--- config.mk ---
export PLATFORM = ihp-sg13g2
export DESIGN_NAME = inst_encoder_flat
export DESIGN_NICKNAME = d
export VERILOG_FILES = /design/src/rtl/inst_encoder_pkg.sv /design/src/rtl/inst_encoder_if.sv /design/src/rtl/inst_field_chk.sv /design/src/rtl/inst_encoder.sv /design/src/flat_wrapper.sv
export SDC_FILE = /design/constraint.sdc
export NUM_CORES = 1
export LEC_CHECK = 0
export ABC_AREA = 1
export BUFFER_PORTS_ARGS = -buffer_cell sg13g2_buf_2
export CAP_MARGIN = 30
export CORE_MARGIN = 35
export CORE_UTILIZATION = 48
export CTS_BUF_LIST = sg13g2_buf_4
export DETAILED_ROUTE_END_ITERATION = 10
export MAX_ROUTING_LAYER = Metal4
export PLACE_DENSITY = 0.8
export SLEW_MARGIN = 0
export SYNTH_ARGS = -nofsm -noshare
export SYNTH_HDL_FRONTEND = slang
export SYNTH_SLANG_ARGS = --single-unit
export TNS_END_PERCENT = 20
--- constraint.sdc ---
create_clock -name clk_i -period 1.2 [get_ports clk_i]
set_input_delay 0.18 -clock clk_i [delete_from_list [all_inputs] [get_ports clk_i]]
set_output_delay 0.18 -clock clk_i [all_outputs]
set_load 0.01 [all_outputs]
--- src/rtl/inst_encoder_pkg.sv ---
// Shared opcode/funct3 constants, immediate limits and the request field bundle
// used by the RV32I instruction encoder.
package inst_encoder_pkg;

  localparam int unsigned INST_W    = 32;
  localparam int unsigned OPCODE_W  = 7;
  localparam int unsigned REG_W     = 5;
  localparam int unsigned FUNCT3_W  = 3;
  localparam int unsigned FUNCT7_W  = 7;
  localparam int unsigned ERR_CNT_W = 8;

  localparam logic [OPCODE_W-1:0] OPCODE_OP_IMM = 7'b0010011;
  localparam logic [OPCODE_W-1:0] OPCODE_LOAD   = 7'b0000011;
  localparam logic [OPCODE_W-1:0] OPCODE_STORE  = 7'b0100011;
  localparam logic [OPCODE_W-1:0] OPCODE_BRANCH = 7'b1100011;
  localparam logic [OPCODE_W-1:0] OPCODE_OP     = 7'b0110011;

  localparam logic [FUNCT3_W-1:0] FUNCT3_SLL = 3'b001;
  localparam logic [FUNCT3_W-1:0] FUNCT3_SR  = 3'b101;

  localparam int IMM12_MIN = -2048;
  localparam int IMM12_MAX = 2047;
  localparam int SHAMT_MIN = 0;
  localparam int SHAMT_MAX = 31;
  localparam int IMM_B_MIN = -4096;
  localparam int IMM_B_MAX = 4094;

  typedef struct packed {
    logic [OPCODE_W-1:0] opcode;
    logic [REG_W-1:0]    rd;
    logic [REG_W-1:0]    rs1;
    logic [REG_W-1:0]    rs2;
    logic [FUNCT3_W-1:0] funct3;
    logic [FUNCT7_W-1:0] funct7;
    logic [INST_W-1:0]   imm;
  } inst_fields_t;

  function automatic logic in_range(input int v, input int lo, input int hi);
    return (v >= lo) && (v <= hi);
  endfunction

endpackage

--- src/rtl/inst_encoder_if.sv ---
// Request / memory-write bundle between the loader and the instruction encoder.
interface inst_encoder_if
  import inst_encoder_pkg::*;
#(
  parameter int unsigned ADDR_W = 10
);
  logic                  Req_Valid_i;
  logic                  Req_Ready_o;
  logic [OPCODE_W-1:0]   Opcode_i;
  logic [REG_W-1:0]      Rd_i;
  logic [REG_W-1:0]      Rs1_i;
  logic [REG_W-1:0]      Rs2_i;
  logic [FUNCT3_W-1:0]   Funct3_i;
  logic [FUNCT7_W-1:0]   Funct7_i;
  logic [INST_W-1:0]     Imm_i;
  logic                  Addr_Load_i;
  logic [ADDR_W-1:0]     Addr_i;
  logic                  Wr_Valid_o;
  logic                  Wr_Ready_i;
  logic [ADDR_W-1:0]     Wr_Addr_o;
  logic [INST_W-1:0]     Wr_Data_o;
  logic                  Err_o;
  logic [ERR_CNT_W-1:0]  Err_Cnt_o;

  modport master (
    output Req_Valid_i, Opcode_i, Rd_i, Rs1_i, Rs2_i, Funct3_i, Funct7_i, Imm_i,
           Addr_Load_i, Addr_i, Wr_Ready_i,
    input  Req_Ready_o, Wr_Valid_o, Wr_Addr_o, Wr_Data_o, Err_o, Err_Cnt_o
  );

  modport slave (
    input  Req_Valid_i, Opcode_i, Rd_i, Rs1_i, Rs2_i, Funct3_i, Funct7_i, Imm_i,
           Addr_Load_i, Addr_i, Wr_Ready_i,
    output Req_Ready_o, Wr_Valid_o, Wr_Addr_o, Wr_Data_o, Err_o, Err_Cnt_o
  );
endinterface

--- src/rtl/inst_field_chk.sv ---
// Combinational legality check of an opcode and its immediate against the
// range the target instruction format can represent.
module inst_field_chk
  import inst_encoder_pkg::*;
(
  input  logic [OPCODE_W-1:0] opcode,
  input  logic [FUNCT3_W-1:0] funct3,
  input  logic [INST_W-1:0]   imm,
  output logic                legal
);
  int imm_s;
  assign imm_s = $signed(imm);

  always_comb begin
    legal = 1'b0;
    case (opcode)
      OPCODE_OP_IMM: begin
        if (funct3 == FUNCT3_SLL || funct3 == FUNCT3_SR)
          legal = in_range(imm_s, SHAMT_MIN, SHAMT_MAX);
        else
          legal = in_range(imm_s, IMM12_MIN, IMM12_MAX);
      end
      OPCODE_LOAD, OPCODE_STORE: legal = in_range(imm_s, IMM12_MIN, IMM12_MAX);
      // Branch offsets are halfword-aligned, so bit 0 is never encoded.
      OPCODE_BRANCH: legal = in_range(imm_s, IMM_B_MIN, IMM_B_MAX) && !imm[0];
      OPCODE_OP:     legal = 1'b1;
      default:       legal = 1'b0;
    endcase
  end
endmodule

--- src/rtl/inst_encoder.sv ---
// Packs decoded RV32I fields into machine words and streams them into
// instruction memory at an auto-incrementing word pointer.
module inst_encoder
  import inst_encoder_pkg::*;
#(
  parameter int unsigned ADDR_W    = 10,
  parameter int unsigned BASE_ADDR = 0
) (
  input logic           clk_i,
  input logic           rst_i,
  inst_encoder_if.slave bus
);
  inst_fields_t      req;
  logic              legal_c;
  logic              accept_c;
  logic [INST_W-1:0] word_c;
  logic [ADDR_W-1:0] ptr;
  logic              unused_imm_hi;

  assign req = '{opcode: bus.Opcode_i, rd: bus.Rd_i, rs1: bus.Rs1_i, rs2: bus.Rs2_i,
                 funct3: bus.Funct3_i, funct7: bus.Funct7_i, imm: bus.Imm_i};
  assign unused_imm_hi = ^req.imm[INST_W-1:13];

  inst_field_chk u_chk (
    .opcode (req.opcode),
    .funct3 (req.funct3),
    .imm    (req.imm),
    .legal  (legal_c)
  );

  // The output slot is free when empty or draining this cycle.
  assign bus.Req_Ready_o = !rst_i && !bus.Addr_Load_i && (!bus.Wr_Valid_o || bus.Wr_Ready_i);
  assign accept_c        = bus.Req_Valid_i && bus.Req_Ready_o;

  always_comb begin
    word_c = {req.funct7, req.rs2, req.rs1, req.funct3, req.rd, req.opcode};
    case (req.opcode)
      OPCODE_OP_IMM: begin
        if (req.funct3 == FUNCT3_SLL || req.funct3 == FUNCT3_SR)
          word_c = {req.funct7, req.imm[4:0], req.rs1, req.funct3, req.rd, req.opcode};
        else
          word_c = {req.imm[11:0], req.rs1, req.funct3, req.rd, req.opcode};
      end
      OPCODE_LOAD:
        word_c = {req.imm[11:0], req.rs1, req.funct3, req.rd, req.opcode};
      OPCODE_STORE:
        word_c = {req.imm[11:5], req.rs2, req.rs1, req.funct3, req.imm[4:0], req.opcode};
      OPCODE_BRANCH:
        word_c = {req.imm[12], req.imm[10:5], req.rs2, req.rs1, req.funct3,
                  req.imm[4:1], req.imm[11], req.opcode};
      default: ;
    endcase
  end

  // Output slot, error reporting and write pointer.
  always_ff @(posedge clk_i) begin
    if (rst_i) begin
      bus.Wr_Valid_o <= 1'b0;
      bus.Wr_Addr_o  <= '0;
      bus.Wr_Data_o  <= '0;
      bus.Err_o      <= 1'b0;
      bus.Err_Cnt_o  <= '0;
      ptr            <= ADDR_W'(BASE_ADDR);
    end else begin
      bus.Err_o <= accept_c && !legal_c;
      if (accept_c && !legal_c && bus.Err_Cnt_o != {ERR_CNT_W{1'b1}})
        bus.Err_Cnt_o <= bus.Err_Cnt_o + ERR_CNT_W'(1);
      if (bus.Wr_Ready_i)
        bus.Wr_Valid_o <= 1'b0;
      if (accept_c && legal_c) begin
        bus.Wr_Valid_o <= 1'b1;
        bus.Wr_Addr_o  <= ptr;
        bus.Wr_Data_o  <= word_c;
        ptr            <= ptr + ADDR_W'(1);
      end
      // Never coincides with an accept, since ready is held low during a load.
      if (bus.Addr_Load_i)
        ptr <= bus.Addr_i;
    end
  end
endmodule

--- src/flat_wrapper.sv ---
// flat-port wrapper written by rule: the top's interface ports become plain ports
module inst_encoder_flat import inst_encoder_pkg::*;
#(
  parameter int unsigned ADDR_W    = 10,
  parameter int unsigned BASE_ADDR = 0
)
  (clk_i, rst_i, bus_Req_Valid_i, bus_Opcode_i, bus_Rd_i, bus_Rs1_i, bus_Rs2_i, bus_Funct3_i, bus_Funct7_i, bus_Imm_i, bus_Addr_Load_i, bus_Addr_i, bus_Wr_Ready_i, bus_Req_Ready_o, bus_Wr_Valid_o, bus_Wr_Addr_o, bus_Wr_Data_o, bus_Err_o, bus_Err_Cnt_o);
  inst_encoder_if #(.ADDR_W(ADDR_W)) bus_i ();
  input logic clk_i;
  input logic rst_i;
  input wire logic [$bits(bus_i.Req_Valid_i)-1:0] bus_Req_Valid_i;
  input wire logic [$bits(bus_i.Opcode_i)-1:0] bus_Opcode_i;
  input wire logic [$bits(bus_i.Rd_i)-1:0] bus_Rd_i;
  input wire logic [$bits(bus_i.Rs1_i)-1:0] bus_Rs1_i;
  input wire logic [$bits(bus_i.Rs2_i)-1:0] bus_Rs2_i;
  input wire logic [$bits(bus_i.Funct3_i)-1:0] bus_Funct3_i;
  input wire logic [$bits(bus_i.Funct7_i)-1:0] bus_Funct7_i;
  input wire logic [$bits(bus_i.Imm_i)-1:0] bus_Imm_i;
  input wire logic [$bits(bus_i.Addr_Load_i)-1:0] bus_Addr_Load_i;
  input wire logic [$bits(bus_i.Addr_i)-1:0] bus_Addr_i;
  input wire logic [$bits(bus_i.Wr_Ready_i)-1:0] bus_Wr_Ready_i;
  output wire logic [$bits(bus_i.Req_Ready_o)-1:0] bus_Req_Ready_o;
  output wire logic [$bits(bus_i.Wr_Valid_o)-1:0] bus_Wr_Valid_o;
  output wire logic [$bits(bus_i.Wr_Addr_o)-1:0] bus_Wr_Addr_o;
  output wire logic [$bits(bus_i.Wr_Data_o)-1:0] bus_Wr_Data_o;
  output wire logic [$bits(bus_i.Err_o)-1:0] bus_Err_o;
  output wire logic [$bits(bus_i.Err_Cnt_o)-1:0] bus_Err_Cnt_o;
  assign bus_i.Req_Valid_i = bus_Req_Valid_i;
  assign bus_i.Opcode_i = bus_Opcode_i;
  assign bus_i.Rd_i = bus_Rd_i;
  assign bus_i.Rs1_i = bus_Rs1_i;
  assign bus_i.Rs2_i = bus_Rs2_i;
  assign bus_i.Funct3_i = bus_Funct3_i;
  assign bus_i.Funct7_i = bus_Funct7_i;
  assign bus_i.Imm_i = bus_Imm_i;
  assign bus_i.Addr_Load_i = bus_Addr_Load_i;
  assign bus_i.Addr_i = bus_Addr_i;
  assign bus_i.Wr_Ready_i = bus_Wr_Ready_i;
  assign bus_Req_Ready_o = bus_i.Req_Ready_o;
  assign bus_Wr_Valid_o = bus_i.Wr_Valid_o;
  assign bus_Wr_Addr_o = bus_i.Wr_Addr_o;
  assign bus_Wr_Data_o = bus_i.Wr_Data_o;
  assign bus_Err_o = bus_i.Err_o;
  assign bus_Err_Cnt_o = bus_i.Err_Cnt_o;
  inst_encoder #(.ADDR_W(ADDR_W), .BASE_ADDR(BASE_ADDR)) u_core (.clk_i(clk_i), .rst_i(rst_i), .bus(bus_i));
endmodule
==> run_results.csv, run 1 <==
group,metric,value,unit
setup_path,required,1350,ps
global_routing,grt_pass1_wl,26300,um
logic_synthesis,synth.area.top_cells,"dfrbpq_1 (47%), a21oi_1 (9.4%), nor2_1 (9.1%), nand2_1 (7.9%), inv_1 (4.8%)",
cells_and_area,final_layout_size_suffix_gt1_frac,0.286,
clock_tree,cts_buffer_depth,2,
placed_design,port_buffers,131,
cells_and_area,final_util,0.736,
floorplanning,start_util,0.509,
placed_design,place_ws,-263,ps
global_routing,overflow,0,
cells_and_area,n_antenna_cell,0,
setup_path,crit_path_end_kind,"flop",
floorplanning,core-area,12700,sq um
logic_synthesis,ys_seq_area_frac,0.470,
timing,hold_viol,0,
setup_path,critical_path_class,"reg -> reg",
cells_and_area,syn_to_final_growth,44.5,%
setup_path,worstRegToRegCells,10,
floorplanning,fp-row-count,29,
timing,fin_crit,1220,ps
drt,route.detailed.drc,0,
timing,fanout_violations,1,
clock_tree,root_buffer,"buf_4",
logic_synthesis,synth.avg_cell_area,13.4,sq um
clock_tree,numCtsBuffers,17,
floorplanning,die-width,186,um
global_routing,antenna_found_initial,0,
drt,vias,3945,
logic_synthesis,yosys.area.top_type_share,0.470,
cells_and_area,fillerInstances,631,
cells_and_area,seqCellArea,3040,sq um
outcome,violations,"max-fanout violations, negative setup slack",
placed_design,hpwl,15300,um
timing,tightest_slew,194,ps
flow_run,maxCapViolCount,0,
logic_synthesis,synth.distinct_cells,25,
timing,finalMaxSlewViolations,0,
clock_tree,clock_sinks,62,
hold_path,hold_class,"in -> reg",
setup_path,cp_data_arrival_time,1360,ps
placed_design,place.gp.congestion,0.731,
timing,fmax,822,MHz
setup_path,cpMaxStageDelayCell,"dfrbpq_1",
drt,vias_per_cell,5.04,
setup_path,slowest_delay,190,ps
cells_and_area,multiInputGateArea,3010,sq um
power_and_ir_drop,p_leak,262,nW
clock_tree,cts_hold_buf,0,
setup_path,crit_chain,"nand4_1, nor2_2, nand3_1, buf_1, buf_1, nand2_1, nand3_1, o21ai_1, nand2_1, a21oi_1",
timing,slew-limit-headroom,0.923,
drt,first_pass_iters,4,
drt,wire_per_inst,23.5,um
logic_synthesis,syn_area,6460,sq um
logic_synthesis,synth_cells,481,
outcome,run_status,"finished with violations",
timing,grt_setup_unrepaired,"yes",
clock_tree,clk_pin_slew_worst_paths,40,ps
setup_path,crit_fanout,2,
global_routing,grt_pass1_vias,3943,
logic_synthesis,yosys_warnings,1,
global_routing,grt_start_max_net_pins,17,
hold_path,min_path_cells,3,
clock_tree,clk_latency,270,ps
setup_path,start_kind,"flop",
drt,routed_wl,18400,um
floorplanning,die_h,186,um
floorplanning,die-area,34600,sq um
timing,timing.final.ws_setup,-17.0,ps
logic_synthesis,ys_ff_latch,62,
drt,postRouteAntennaNets,0,
cells_and_area,fin_nets,862,
timing,finalSetupViolations,1,
power_and_ir_drop,ir_worst_vdd,7.81,mV
timing,fin_crit_sh,1.01,
drt,drt_iter0_drc,232,
power_and_ir_drop,p_per_area,453,nW/um^2
floorplanning,io_pins,132,
floorplanning,tap_cells,0,
clock_tree,cts_tree,"built",
logic_synthesis,yosysTopAreaCell,"dfrbpq_1",
global_routing,grt_usage,0.0948,
timing,finClkSkew,3.82,ps
clock_tree,cts_htree_levels,4,
## Yosys cell counts
cell type  count
xnor2_1        4
a21oi_1       67
nand4_1        6
nand2b_1       8
nor2b_2        1
nand2_1       70
a22oi_1        1
nor2b_1       16
nand3_1       33
and2_1         3
nand2_2        4
buf_2          3
a221oi_1       1
nor3_1         8
nand3b_1       1
inv_1         57
nor2_2         2
and3_1         2
dfrbpq_1      62
buf_1         12
nor2_1        81
buf_8          2
tiehi          1
buf_4          5
o21ai_1       31
## stage by stage
stage / hold slack, ps / setup TNS, ps / cell area [sq um] / total power, mW / std cells
final: 112 / -17.0 / 9330 / 4.23 / 783
after global routing: 77.5 / -767 / 9330 / 4.39 / 783
after CTS: 91.4 / 0 / 8980 / 4.22 / 770
after detailed placement: 278 / -12870 / 8700 / 3.22 / 750
after global placement: 273 / -10450 / 8700 / 3.21 / 750
after floorplan: 290 / 0 / 6900 / 3.03 / 542
## report_power, final
part | internal, mW | switching (mW) | total, mW
Sequential | 2.83 | 0.0137 | 2.84
Combinational | 0.186 | 0.206 | 0.392
Clock | 0.518 | 0.478 | 0.997
Total | 3.53 | 0.698 | 4.23
## path summary, 6_finish.rpt
| check | from | end | slack, ps |
|---|---|---|---|
| worst max-delay path | u_core.ptr[2] | u_core.ptr[7] | -20 |
| worst min-delay path | bus_Rs1_i[4] | u_core.bus.Wr_Data_o[19] | 110 |
| worst max register to register | u_core.ptr[2] | u_core.ptr[7] | -20 |
| worst min register to register | u_core.bus.Wr_Addr_o[2] | u_core.bus.Wr_Addr_o[2] | 290 |
## registers in the layout, indices dropped and copies added (netlist names)
signal and flops:
u_core.bus.Wr_Data_o 32, u_core.bus.Wr_Addr_o 10, u_core.ptr 10, u_core.bus.Err_Cnt_o 8, u_core.bus.Err_o 1, u_core.bus.Wr_Valid_o 1
## cells in the final DEF (no fill, tap or decap)
cell	instances
a21oi_2	4
nand3_1	33
buf_16	1
a221oi_1	1
buf_2	140
nand2_2	17
and2_1	1
nand4_1	6
nor2b_2	4
nor3_2	2
inv_1	54
nand2_1	57
dfrbpq_2	2
buf_8	7
and3_1	2
and2_2	2
xnor2_1	4
buf_4	26
nand3b_1	1
o21ai_1	31
nand2b_1	8
inv_8	1
inv_2	4
buf_1	87
nor2b_1	13
nor2_2	14
a22oi_1	1
nor3_1	6
a21oi_1	63
nor2_1	69
dfrbpq_1	60
tiehi	62
## cell type report
class / count / share of cell area
flip-flops and latches: 62 / 0.326
tie cells: 62 / 0.0482
clock buffers: 17 / 0.0264
clock inverters: 2 / 0.00117
repair buffers: 244 / 0.240
multi-input cells: 339 / 0.322
inverters: 57 / 0.0354
## critical path, delay by kind of cell, from the launching register on
kind | cells | cell delay (ps)
and+or+nand+nor | 6 | 600
DFF | 1 | 190
buffers and inverters | 2 | 180
AOI/OAI and AO/OA | 2 | 130
## cells by family (layout without fill, tap and decap cells)
group	after synthesis	in the layout	synth area share
compound gates	100	100	0.142
xor+xnor	4	4	0.00899
other cells	1	62	0.00112
flops	62	62	0.470
buf+inv	79	320	0.0843
simple gates	235	235	0.293
## what timing repair did
item / 4_1_cts / 5_1_grt
gates resized for setup: 3 / 53
setup endpoints to repair: 22 / 58
setup buffers: 1 / 13
pin swaps: 2 / 26
## metal layers
layer	routed length [um]	global-route usage	vias up
Metal5	0	-	-
Metal1	-	-	2141
Metal2	10400	0.180	1700
Metal4	623	0	0
Metal3	7450	0.102	104
Note: power is estimated with default switching activity, not from simulation.
==> run 2: changes to the inputs <==
- ABC_AREA: 1 -> 0
- SETUP_SLACK_MARGIN: not set -> 0.2
==> run 2 against run 1 <==
The flow still finishes with violations (max-fanout violations, negative setup slack). Setup slack worse by 98 ps. Register-to-register slack worse by 98 ps. Flip-flop and latch count unchanged. Via count down 3.8%. Global-route usage up 0.25 points. Sequential share of layout area down 0.81 points. Non-clock buffer count up 2. Hold slack worse by 33 ps. Area after synthesis down 3.4%.
==> run_results.csv, run 2 <==
group,metric,value,unit
timing,finalSetupViolations,53,
floorplanning,die-area,33800,sq um
logic_synthesis,yosysMostFrequentCell,"nand2_1",
floorplanning,core-area,12500,sq um
clock_tree,cts_buffer_depth,2,
drt,wl_metal3,7420,um
timing,slew-limit-headroom,0.913,
flow_run,maxCapViolCount,0,
global_routing,overflow,0,
setup_path,start_kind,"flop",
placed_design,port_buffers,131,
drt,first_pass_iters,4,
clock_tree,clk_latency,270,ps
logic_synthesis,yosysTopAreaCell,"dfrbpq_1",
power_and_ir_drop,p_leak,256,nW
hold_path,hold_class,"in -> reg",
logic_synthesis,synth.avg_cell_area,15.9,sq um
cells_and_area,n_antenna_cell,0,
clock_tree,clock_sinks,62,
global_routing,grt_start_max_net_pins,17,
clock_tree,cts_htree_levels,4,
placed_design,dpl_cell_area,8500,sq um
timing,finClkSkew,2.94,ps
timing,timing.final.ws_setup,-115,ps
clock_tree,clk_pin_slew_worst_paths,40,ps
setup_path,required,1350,ps
timing,fin_tns_setup,-1590,ps
power_and_ir_drop,ir_worst_vdd,10.8,mV
logic_synthesis,ys_ff_latch,62,
cells_and_area,syn_to_final_growth,53.3,%
placed_design,place_ws,-382,ps
floorplanning,fp-row-count,29,
timing,finalMaxSlewViolations,0,
cells_and_area,fillerInstances,525,
timing,hold_viol,0,
drt,wire_per_inst,26.9,um
timing,fmax,761,MHz
logic_synthesis,synth_common_cells,"nand2_1 (74), dfrbpq_1 (62), a21oi_1 (56)",
drt,postRouteAntennaNets,0,
cells_and_area,final_layout_size_suffix_gt1_frac,0.381,
global_routing,grt_pass1_wl,27000,um
logic_synthesis,syn_area,6230,sq um
timing,fin_crit_sh,1.10,
drt,drt_iter0_drc,167,
clock_tree,numCtsBuffers,17,
cells_and_area,final_cell_area,9550,sq um
cells_and_area,largest_reg_flops,32,
drt,wl_metal2,10300,um
logic_synthesis,ys_seq_area_frac,0.487,
setup_path,cp_data_arrival_time,1460,ps
drt,routed_wl,18700,um
outcome,violations,"max-fanout violations, negative setup slack",
timing,fin_crit,1310,ps
drt,vias_per_cell,5.46,
floorplanning,die-width,184,um
cells_and_area,layout_common_cells,"buf_2 (142), buf_1 (83), dfrbpq_1 (62), tiehi (62), nand2_1 (49)",
placed_design,dp_cells,651,
cells_and_area,largest-register,"u_core.bus.Wr_Data_o",
drt,wl_metal4,963,um
logic_synthesis,synth_ff_type,"dfrbpq_1",
logic_synthesis,yosys_warnings,1,
setup_path,crit_fanout,2,
logic_synthesis,yosys.area.top_type_share,0.487,
cells_and_area,finalNonFillerCells,695,
cells_and_area,reg_top3,"u_core.bus.Wr_Data_o (32), u_core.bus.Wr_Addr_o (10), u_core.ptr (10)",
floorplanning,die_h,184,um
clock_tree,cts_hold_buf,0,
setup_path,critical_path_class,"reg -> reg",
floorplanning,tap_cells,0,
global_routing,grt_pass1_vias,3815,
cells_and_area,final_common_cell,"buf_2",
power_and_ir_drop,p_per_area,437,nW/um^2
logic_synthesis,synth_cells,391,
timing,tightest_slew,218,ps
clock_tree,root_buffer,"buf_4",
global_routing,antenna_found_initial,0,
timing,hold_slack,78.8,ps
timing,grt_setup_unrepaired,"yes",
cells_and_area,fin_nets,774,
floorplanning,start_util,0.500,
global_routing,grt_usage,0.0974,
logic_synthesis,synth.area.top_cells,"dfrbpq_1 (49%), nand2_1 (8.6%), a21oi_1 (8.1%), mux2_1 (4.4%), nand4_1 (2.4%)",
setup_path,crit_path_end_kind,"flop",
logic_synthesis,synth.distinct_cells,33,
outcome,run_status,"finished with violations",
drt,route.detailed.drc,0,
clock_tree,cts_tree,"built",
placed_design,place.gp.congestion,0.722,
placed_design,hpwl,14800,um
drt,vias,3797,
floorplanning,io_pins,132,
timing,fanout_violations,1,
==> run 2: cell count changes after synthesis, sizes merged, moves of 9 or more <==
cell,change
inv,-42
nor4,+14
nand3,-23
mux2,+15
nor2,-65
and2,+9
nor2b,-14
o21ai,-16
nand2,+12
==> run 2: per-layer routing <==
layer   global-route usage  share of wire
Metal2               0.185           0.55
Metal3               0.104           0.40
Metal4             0.00103          0.052
Metal5                   -              0
==> run 2: area by class of cell <==
type | count | area (sq um) | area share
tie cells | 62 | 450 | 0.0471
repair buffers | 246 | 2540 | 0.266
multi-input cells | 291 | 3180 | 0.333
inverters | 15 | 83.5 | 0.00874
flip-flops and latches | 62 | 3040 | 0.318
clock buffers | 17 | 247 | 0.0258
clock inverters | 2 | 10.9 | 0.00114
==> run 2: where the power goes <==
group          total, mW  internal [mW]  switching (mW)
sequential          2.84           2.82          0.0163
clock              0.997          0.519           0.478
combinational      0.338          0.165           0.173
==> run 2: path summary, 6_finish.rpt <==
kind                                              start                  endpoint  slack, ps  cells after the start
worst max-delay path              u_core.bus.Wr_Valid_o     u_core.bus.Wr_Valid_o       -110                     14
worst min-delay path                       bus_Rs1_i[1]  u_core.bus.Wr_Data_o[16]         80                      3
worst max register to register    u_core.bus.Wr_Valid_o     u_core.bus.Wr_Valid_o       -110                     14
worst min register to register  u_core.bus.Wr_Data_o[2]   u_core.bus.Wr_Data_o[2]        280                      1
==> run 2: logic make-up after synthesis <==
family / after synthesis / synth area share
buf+inv: 37 / 0.0518
xor+xnor: 6 / 0.0140
compound gates: 85 / 0.134
flops: 62 / 0.487
other cells: 1 / 0.00116
simple gates: 185 / 0.269
mux: 15 / 0.0437
==> run 2: repair_timing <==
item                                   4_1_cts  5_1_grt
pin swaps                                   45       20
endpoints found under the hold margin        0        0
resized for setup                           48       46
setup buffers                               21        4
setup endpoints to repair                   63       63
==> run 2: worst max-delay path: stages (launching register included) <==
cell      delay [ps]
dfrbpq_1         190
nand2b_1          90
buf_2            100
buf_1             70
buf_2             70
buf_1             60
buf_1             70
buf_1             70
buf_2             80
buf_1             70
buf_2             70
buf_2             70
buf_2             70
buf_2             70
a21oi_2           50
==> run 2: stage by stage <==
stage               total power [mW]  utilization
floorplan                       2.99            -
global placement                3.15        0.682
detailed placement              3.16        0.682
CTS                             4.17        0.741
global route                    4.31        0.766
finish                          4.17        0.766
==> run 3: changes to the inputs <==
--- a/config.mk
+++ b/config.mk
@@ -19,4 +19,5 @@
 export SYNTH_ARGS = -nofsm -noshare
 export SYNTH_HDL_FRONTEND = slang
+export SYNTH_HIERARCHICAL = 1
 export SYNTH_SLANG_ARGS = --single-unit
 export TNS_END_PERCENT = 20
==> constraint.sdc (replaced) <==
create_clock -name clk_i -period 1.2 [get_ports clk_i]
set_input_delay 0.18 -clock clk_i [delete_from_list [all_inputs] [get_ports clk_i]]
set_output_delay 0.18 -clock clk_i [all_outputs]
set_load 0.1 [all_outputs]
==> run 3 against run 2 <==
The flow still finishes with violations (max-fanout violations, negative setup slack). First-iteration DRC count is 28% higher. Area after synthesis is 2.3% higher. Register-to-register slack better by 250 ps. Final cell count fell by 1.6%. Utilization fell by 2.1 points. Sequential power hardly changed. Clock-buffer cell count unchanged. Setup slack got worse by 100 ps. Via count is 1.4% higher. Clock power about the same. Routed wire length is 2.0% higher. Cell area decreased by 1.5%. Largest cell class unchanged.
==> run_results.csv, run 3 <==
group,metric,value,unit
logic_synthesis,synth.area.top_cells,"dfrbpq_1 (48%), a21oi_1 (8.0%), nand2_1 (6.5%), mux2_1 (4.3%), o21ai_1 (3.1%)",
global_routing,overflow,0,
drt,routed_wl,19100,um
outcome,violations,"max-fanout violations, negative setup slack",
clock_tree,root_buffer,"buf_4",
logic_synthesis,ys_seq_area_frac,0.476,
placed_design,hpwl,15300,um
timing,hold_viol,0,
placed_design,place.gp.congestion,0.759,
global_routing,grt_pass1_wl,27500,um
power_and_ir_drop,p_leak,270,nW
setup_path,regToRegStartpoint,"u_core/ptr[0]",
global_routing,grt_pass1_vias,3879,
cells_and_area,final_common_cell,"buf_2",
drt,route.detailed.drc,0,
timing,fin_tns_setup,-8800,ps
setup_path,start_kind,"input pin",
timing,finalSetupViolations,61,
drt,vias,3849,
setup_path,crit_fanout,7,
cells_and_area,final_layout_size_suffix_gt1_frac,0.352,
timing,timing.final.ws_setup,-216,ps
setup_path,startpoint,"bus_Imm_i[13]",
cells_and_area,reg_top3,"u_core/bus.Wr_Data_o (32), u_core/bus.Wr_Addr_o (10), u_core/ptr (10)",
logic_synthesis,syn_area,6380,sq um
floorplanning,core-area,12600,sq um
clock_tree,numCtsBuffers,17,
logic_synthesis,yosys.area.top_type_share,0.476,
floorplanning,die_h,185,um
power_and_ir_drop,p_per_area,449,nW/um^2
clock_tree,cts_tree,"built",
global_routing,grt_usage,0.0999,
cells_and_area,finalNonFillerCells,684,
timing,grt_setup_unrepaired,"yes",
setup_path,rrSetupSlack,140,ps
timing,fin_crit_sh,1.18,
power_and_ir_drop,ir_worst_vdd,5.97,mV
global_routing,grt_start_max_net_pins,17,
logic_synthesis,yosys_warnings,5,
placed_design,port_buffers,131,
timing,fin_crit,1420,ps
timing,slew-limit-headroom,0.899,
timing,tightest_slew,253,ps
floorplanning,start_util,0.505,
setup_path,required,1340,ps
setup_path,crit_path_end_kind,"flop",
timing,fanout_violations,1,
cells_and_area,layout_common_cells,"buf_2 (140), dfrbpq_1 (62), tiehi (62)",
clock_tree,cts_buffer_depth,2,
clock_tree,clk_latency,280,ps
setup_path,cp-endpoint,"u_core/bus.Wr_Data_o[13]",
timing,finalMaxSlewViolations,0,
cells_and_area,largest-register,"u_core/bus.Wr_Data_o",
logic_synthesis,synth.avg_cell_area,15.6,sq um
flow_run,maxCapViolCount,0,
cells_and_area,syn_to_final_growth,47.6,%
drt,postRouteAntennaNets,0,
clock_tree,clk_pin_slew_worst_paths,40,ps
drt,wire_per_inst,27.9,um
timing,fmax,706,MHz
timing,finClkSkew,7.02,ps
floorplanning,fp-row-count,29,
floorplanning,io_pins,132,
placed_design,dp_cells,656,
setup_path,r2r_end,"u_core/ptr[7]",
hold_path,hold_class,"in -> reg",
logic_synthesis,synth_cells,409,
setup_path,critical_path_class,"in -> reg",
cells_and_area,fin_nets,763,
floorplanning,die-area,34300,sq um
outcome,run_status,"finished with violations",
drt,first_pass_iters,4,
cells_and_area,final_util,0.745,
setup_path,cp_data_arrival_time,1560,ps
clock_tree,cts_htree_levels,4,
logic_synthesis,synth_ff_type,"dfrbpq_1",
clock_tree,clock_sinks,62,
logic_synthesis,synth_common_cells,"dfrbpq_1 (62), nand2_1 (57), a21oi_1 (56)",
setup_path,worstRegToRegCells,4,
cells_and_area,n_antenna_cell,0,
drt,vias_per_cell,5.63,
logic_synthesis,yosysTopAreaCell,"dfrbpq_1",
logic_synthesis,yosysMostFrequentCell,"dfrbpq_1",
timing,hold_slack,70.9,ps
logic_synthesis,synth.distinct_cells,36,
floorplanning,die-width,185,um
drt,drt_iter0_drc,214,
global_routing,antenna_found_initial,0,
cells_and_area,largest_reg_flops,32,
floorplanning,tap_cells,0,
logic_synthesis,ys_ff_latch,62,
[run 3: changes by cell type in the layout (fill, tap and decap cells not counted), sizes merged, moves of 5 or more]
cell	before	now
inv	17	36
buf	263	239
nor3	7	14
nor4	14	19
nand2	86	57
o21ai	15	22
a21oi	61	56
and3	1	6
and4	4	13
[run 3: area by class of cell]
cell class              instances  area (sq um)
flip-flops and latches         62          3040
clock inverters                 2          10.9
clock buffers                  17           247
tie cells                      62           450
multi-input cells             285          3180
inverters                      34           191
repair buffers                222          2290
fillers                       550          3220
[run 3: worst min-delay path by stage]
stage / start / to / slack, ps / cells after the start
2_1_floorplan: bus_Opcode_i[0] / u_core/bus.Wr_Data_o[0] / 290 / 2
3_3_place_gp: u_core/bus.Wr_Addr_o[4] / u_core/bus.Wr_Addr_o[4] / 290 / 2
3_5_place_dp: u_core/bus.Wr_Addr_o[4] / u_core/bus.Wr_Addr_o[4] / 290 / 2
4_1_cts: bus_Funct3_i[2] / u_core/bus.Wr_Data_o[14] / 60 / 3
5_1_grt: bus_Funct3_i[2] / u_core/bus.Wr_Data_o[14] / 50 / 3
6_report: bus_Funct3_i[2] / u_core/bus.Wr_Data_o[14] / 70 / 3
[run 3: metal layers]
metal | wire length [um] | vias to the layer above | GRT usage
Metal1 | - | 1976 | -
Metal3 | 8480 | 99 | 0.119
Metal5 | 0 | - | -
Metal2 | 10100 | 1774 | 0.175
Metal4 | 525 | 0 | 0.000643
[run 3: worst max-delay path, stage by stage]
cell	delay [ps]
buf_2	70
nand4_1	200
nor2_2	110
nand3_1	100
a21oi_1	90
or3_1	90
and2_1	90
and3_2	190
buf_2	100
buf_8	80
buf_2	90
nand2_1	70
a21oi_1	80
[run 3: logic make-up after synthesis]
kind of cell | synth area share
compound gates | 0.130
xor+xnor | 0.00228
buf+inv | 0.0720
flops | 0.476
mux | 0.0427
other cells | 0.00114
simple gates | 0.275
[run 3: metrics by stage]
| step | cell area [sq um] | worst slack (ps) | power (mW) |
|---|---|---|---|
| 6_report | 9410 | -216 | 4.22 |
| 5_1_grt | 9410 | -281 | 4.36 |
| 4_1_cts | 9100 | -145 | 4.22 |
| 3_5_place_dp | 8510 | -522 | 3.19 |
| 3_3_place_gp | 8510 | -400 | 3.18 |
| 2_1_floorplan | 6950 | -250 | 3.01 |
[run 3: report_power, final]
group          switching, mW  internal [mW]
Clock                  0.491          0.519
Sequential            0.0156           2.82
Combinational          0.204          0.174
Total                  0.710           3.51
[run 3: repair_timing]
action,4_1_cts,5_1_grt
gates resized for setup,38,42
setup buffers,4,5
pin swaps,31,24
hold buffers,0,0
setup endpoints to repair,63,66
